--- src/rtl/riscv_pkg.sv ---
// Shared core definitions: register index width, hazard FSM states and
// the default data-memory wait limit.
package riscv_pkg;

   localparam int REGW = 5;

   localparam int DMEM_MAX_WAIT = 15;

   typedef enum logic {
      IDLE = 1'b0,
      WAIT = 1'b1
   } hazard_state_e;

endpackage

--- src/rtl/mem_wait_fsm.sv ---
// Tracks an outstanding data-memory access: raises mem_stall until ack and
// aborts with a bus error once MAX_WAIT wait cycles have passed without one.
module mem_wait_fsm
   import riscv_pkg::*;
#(
   parameter int MAX_WAIT = DMEM_MAX_WAIT,
   parameter int WCNT_W   = 8
) (
   input  logic clk_i,
   input  logic rst_i,
   input  logic mem_req_m,
   input  logic dmem_ack_i,
   output logic mem_stall_o,
   output logic suppress_wb_o,
   output logic bus_err_o
);

   localparam logic [WCNT_W-1:0] CNT_MAX = WCNT_W'(MAX_WAIT);

   hazard_state_e     state;
   hazard_state_e     next_state;
   logic [WCNT_W-1:0] cnt;
   logic [WCNT_W-1:0] next_cnt;

   always_ff @(posedge clk_i or negedge rst_i) begin
      if (!rst_i) begin
         state <= IDLE;
         cnt   <= '0;
      end else begin
         state <= next_state;
         cnt   <= next_cnt;
      end
   end

   // cnt counts wait cycles already spent; an ack always beats a timeout.
   always_comb begin
      next_state    = state;
      next_cnt      = cnt;
      mem_stall_o   = 1'b0;
      suppress_wb_o = 1'b0;
      bus_err_o     = 1'b0;
      case (state)
         IDLE: begin
            if (mem_req_m && !dmem_ack_i) begin
               mem_stall_o = 1'b1;
               next_state  = WAIT;
               next_cnt    = WCNT_W'(1);
            end
         end
         WAIT: begin
            if (dmem_ack_i) begin
               next_state = IDLE;
               next_cnt   = '0;
            end else if (cnt == CNT_MAX) begin
               bus_err_o     = 1'b1;
               suppress_wb_o = 1'b1;
               next_state    = IDLE;
               next_cnt      = '0;
            end else begin
               mem_stall_o = 1'b1;
               next_cnt    = cnt + WCNT_W'(1);
            end
         end
         default: begin
            next_state = IDLE;
            next_cnt   = '0;
         end
      endcase
   end

endmodule

--- src/rtl/pipeline_hazard_ctrl.sv ---
// Hazard controller for the 3-stage core: operand forwarding, memory-wait
// stalls, branch flush. Optional perf counters under HAZARD_PERF_CNT_EN.
module pipeline_hazard_ctrl
   import riscv_pkg::*;
#(
   parameter int MAX_WAIT = DMEM_MAX_WAIT,
   parameter int WCNT_W   = 8
) (
   input  logic            clk_i,
   input  logic            rst_i,
   input  logic [REGW-1:0] rs1_e,
   input  logic [REGW-1:0] rs2_e,
   input  logic [REGW-1:0] rd_m,
   input  logic            reg_write_m,
   input  logic            mem_req_m,
   input  logic            dmem_ack_i,
   input  logic            branch_taken_e,
   output logic            fwd_a_o,
   output logic            fwd_b_o,
   output logic            stall_f_o,
   output logic            stall_e_o,
   output logic            flush_f_o,
   output logic            suppress_wb_o,
`ifdef HAZARD_PERF_CNT_EN
   output logic            bus_err_o,
   output logic [31:0]     stall_cycles_o,
   output logic [31:0]     flush_count_o
`else
   output logic            bus_err_o
`endif
);

   logic mem_stall;

   mem_wait_fsm #(
      .MAX_WAIT (MAX_WAIT),
      .WCNT_W   (WCNT_W)
   ) u_fsm (
      .clk_i         (clk_i),
      .rst_i         (rst_i),
      .mem_req_m     (mem_req_m),
      .dmem_ack_i    (dmem_ack_i),
      .mem_stall_o   (mem_stall),
      .suppress_wb_o (suppress_wb_o),
      .bus_err_o     (bus_err_o)
   );

   // x0 is hardwired to zero, so it is never forwarded.
   always_comb begin
      fwd_a_o = reg_write_m && (rs1_e == rd_m) && (rs1_e != '0);
      fwd_b_o = reg_write_m && (rs2_e == rd_m) && (rs2_e != '0);
   end

   // A branch in frozen E waits; its flush fires when the stall releases.
   always_comb begin
      stall_f_o = mem_stall;
      stall_e_o = mem_stall;
      flush_f_o = branch_taken_e && !mem_stall;
   end

`ifdef HAZARD_PERF_CNT_EN
   // Saturating event counters.
   always_ff @(posedge clk_i or negedge rst_i) begin
      if (!rst_i) begin
         stall_cycles_o <= '0;
         flush_count_o  <= '0;
      end else begin
         if (mem_stall && (stall_cycles_o != '1))
            stall_cycles_o <= stall_cycles_o + 32'd1;
         if (flush_f_o && (flush_count_o != '1))
            flush_count_o <= flush_count_o + 32'd1;
      end
   end
`endif

endmodule

--- config.mk ---
export PLATFORM = ihp-sg13g2
export DESIGN_NAME = pipeline_hazard_ctrl
export DESIGN_NICKNAME = d
export VERILOG_FILES = /design/src/rtl/riscv_pkg.sv /design/src/rtl/mem_wait_fsm.sv /design/src/rtl/pipeline_hazard_ctrl.sv
export SDC_FILE = /design/constraint.sdc
export NUM_CORES = 1
export LEC_CHECK = 0
export BUFFER_PORTS_ARGS = -buffer_cell sg13g2_buf_2
export CORE_AREA = 20 20 83 86
export CTS_CLUSTER_SIZE = 8
export DETAILED_ROUTE_END_ITERATION = 6
export DIE_AREA = 0 0 103 106
export PLACE_DENSITY = 0.52
export SKIP_LAST_GASP = 1
export SYNTH_ARGS = -nofsm -noshare
export SYNTH_HDL_FRONTEND = slang
export SYNTH_SLANG_ARGS = --single-unit
export TNS_END_PERCENT = 10
--- constraint.sdc ---
create_clock -name clk_i -period 0.8 [get_ports clk_i]
set_input_delay 0.08 -clock clk_i [delete_from_list [all_inputs] [get_ports clk_i]]
set_output_delay 0.08 -clock clk_i [all_outputs]
set_load 0.03 [all_outputs]
==> results.sh <==
export IMPL_status="finished, violations left"
export IMPL_violations="negative setup slack"
export IMPL_wl_metal3_um=946
export IMPL_synthCells=75
export IMPL_fin_crit_sh_pct=122.8
export IMPL_clock_latency_ps=160
export IMPL_detail_route_antenna_nets=0
export IMPL_clockBufferDepth=2
export IMPL_std_cell_rows=16
export IMPL_antenna_found_initial=0
export IMPL_cts_tree="built"
export IMPL_register_area_um2=448.2
export IMPL_wl_per_cell_um=21.12
export IMPL_top_layer_used="Metal4"
export IMPL_synth_area_top_cells="dfrbpq_1, xor2_1, o21ai_1"
export IMPL_synth_area_mux_share_pct=0
export IMPL_cts_sinks=9
export IMPL_wl_metal2_mm=1.740
export IMPL_drc=0
export IMPL_synth_compound_area_share_pct=13.38
export IMPL_synthXorXnorAreaFrac_pct=14.36
export IMPL_hold_viol_final=0
export IMPL_setup_ws_ps=-182.7
export IMPL_post_drt_via_cell_ratio=5.085
export IMPL_area_growth_pct=43.56
export IMPL_yosysWarnings=1
export IMPL_finalSetupTns_ps=-1294
export IMPL_rsz0062_at_grt="true"
export IMPL_fin_hold_ws_ps=164.5
export IMPL_root_buffer="buf_2"
export IMPL_synth_simple_gate_area_share_pct=29.04
export IMPL_hold_path_class="input pin to asynchronous set/reset pin"
export IMPL_start_util_pct=29.47
export IMPL_wl_metal4_um=39
export IMPL_synth_top_area_share_pct=39.64
export IMPL_diodes=0
export IMPL_drv_slew=0
export IMPL_grtUsageTotal_pct=3.641
export IMPL_routed_wl_mm=2.725
export IMPL_nNetsFinal=151
export IMPL_synth_largest_area_cell="dfrbpq_1"
export IMPL_die_h_um=106
export IMPL_fin_util_pct=42.31
export IMPL_grt_pass1_wl_mm=4.269
export IMPL_multiInputGateArea_um2=653.2
export IMPL_synthesis_area_um2=1112
export IMPL_max_vdd_ir_drop_mv=6.036
export IMPL_p_per_area_nw_per_um2=634.9
export IMPL_grt_pass1_vias=654
export IMPL_crit_required_ps=720
export IMPL_io_pins=28
export IMPL_crit_path_start_kind="register"
export IMPL_port_buffers=27
export IMPL_grt_max_degree=8
export IMPL_clock_skew_ps=3.471
export IMPL_die_area_um2=10920
export IMPL_synth_comb_area_leader="simple AND/OR/NAND/NOR gates"
export IMPL_p_leak_nw=141.0
export IMPL_power_w=0.001014
export IMPL_cts_buffers=3
export IMPL_drive_above_1_share_pct=31.78
export IMPL_taps=0
export IMPL_drtIter0Drc=54
export IMPL_die_x_um=103
export IMPL_period_needed_ps=982.7
export IMPL_seq_area_frac_synth_pct=39.64
export IMPL_cp_end_kind="output port"
export IMPL_core_area_um2=3774
export IMPL_tightestPinTransition_ps=163.0
export IMPL_post_place_ws_ps=-48.71
export IMPL_slew_headroom_pct=93.50
export IMPL_grt_ovfl_total=0
export IMPL_synth_area_per_cell_um2=14.83
export IMPL_cp_max_fo=2
export IMPL_ys_types=19
export IMPL_fmax_mhz=1018
export IMPL_ctsHtreeMaxLevel=1
export IMPL_n_fill_cell=249
export IMPL_route_vias_total=656
export IMPL_fanout_violations=0
export IMPL_ys_seq_elements=9
export IMPL_dp_hpwl_mm=2.298
export IMPL_crit_arrival_ps=900
export IMPL_firstDrtPassIters=4
export IMPL_cap_violations=0
export IMPL_gp_congestion=0.5615
export IMPL_cts_reportedPaths_clkPinSlew_ps=50
export IMPL_crit_type="register to output port"
export IMPL_synth_fp_nets=96
export IMPL_finalSetupViolations=11
[worst max-delay path, stage by stage, from the launching register on]
cell      delay, ps
dfrbpq_1        180
or4_1           220
buf_1            90
nor3_2          110
buf_2           140
[what timing repair did]
item                                    4_1_cts  5_1_grt
hold endpoints to repair                      0        0
hold buffers                                  0        0
setup buffers                                 1        6
pin swaps                                     1        1
endpoints found under the setup margin       10       13
resized for setup                             1        2
[report_power, final]
part           internal (W)  total (W)  switching, W
Clock             0.0000781   0.000170     0.0000922
Combinational     0.0000938   0.000189     0.0000955
Sequential         0.000644   0.000654     0.0000104
Total              0.000816    0.00101      0.000198
[kinds of logic after synthesis]
| kind of cell | Yosys count |
|---|---|
| buf+inv | 5 |
| flops | 9 |
| compound gates | 16 |
| simple gates | 34 |
| xor+xnor | 11 |
[layer usage]
metal	vias up	global-route usage, %
Metal1	383	-
Metal2	265	10.80
Metal3	8	4.707
Metal4	0	0
Metal5	-	0
[registers in the layout (all words and copies together), names as in the netlist]
register	flops
u_fsm.state	1
u_fsm.cnt	8
[synth_stat cells]
cell type / number
nand4_1: 2
nand2_1: 5
or4_1: 1
nand2b_2: 1
nand3_1: 7
o21ai_1: 9
inv_1: 2
buf_1: 2
nor2_1: 4
xor2_1: 8
buf_4: 1
or3_1: 3
nor4_1: 3
xnor2_1: 3
a21o_1: 1
nor2b_1: 1
dfrbpq_1: 9
nor3_1: 7
a21oi_1: 6
[through the flow]
step                      std cells  area (um^2)
after floorplan                  75         1138
after global placement          118         1491
after detailed placement        118         1491
after CTS                       123         1539
after global routing            129         1597
final                           129         1597
[layout make-up]
type / instances / area share, %
Clock inverter: 1 / 0.3409
Sequential cell: 9 / 28.07
Multi-Input combinational cell: 61 / 40.91
Inverter: 2 / 0.6818
Timing Repair Buffer: 53 / 28.30
Clock buffer: 3 / 1.705
[worst paths after layout]
check                        startpoint             to  slack, ps  cells past startpoint
max                        u_fsm.cnt[7]  suppress_wb_o       -180                      4
min                               rst_i   u_fsm.cnt[0]        160                      1
max reg2reg                u_fsm.cnt[3]    u_fsm.state       -150                      8
min reg2reg                u_fsm.cnt[4]   u_fsm.cnt[4]        390                      3
max in group asynchronous         rst_i   u_fsm.cnt[5]        480                      2
min in group clk_i            mem_req_m   u_fsm.cnt[0]        210                      3
[cell usage in the layout, fill, tap and decap left out]
master,instances
buf_2,31
buf_1,24
o21ai_1,9
xor2_1,8
nand3_1,7
a21oi_1,6
nor3_1,5
nand2_1,5
dfrbpq_1,5
dfrbpq_2,4
nor4_1,3
xnor2_1,3
nor2_1,3
inv_1,3
or3_1,3
nand4_1,2
nor3_2,2
or4_1,1
nor2_2,1
nor2b_2,1
nand2b_2,1
a21o_1,1
buf_8,1
(Power assumes the default switching activity.)
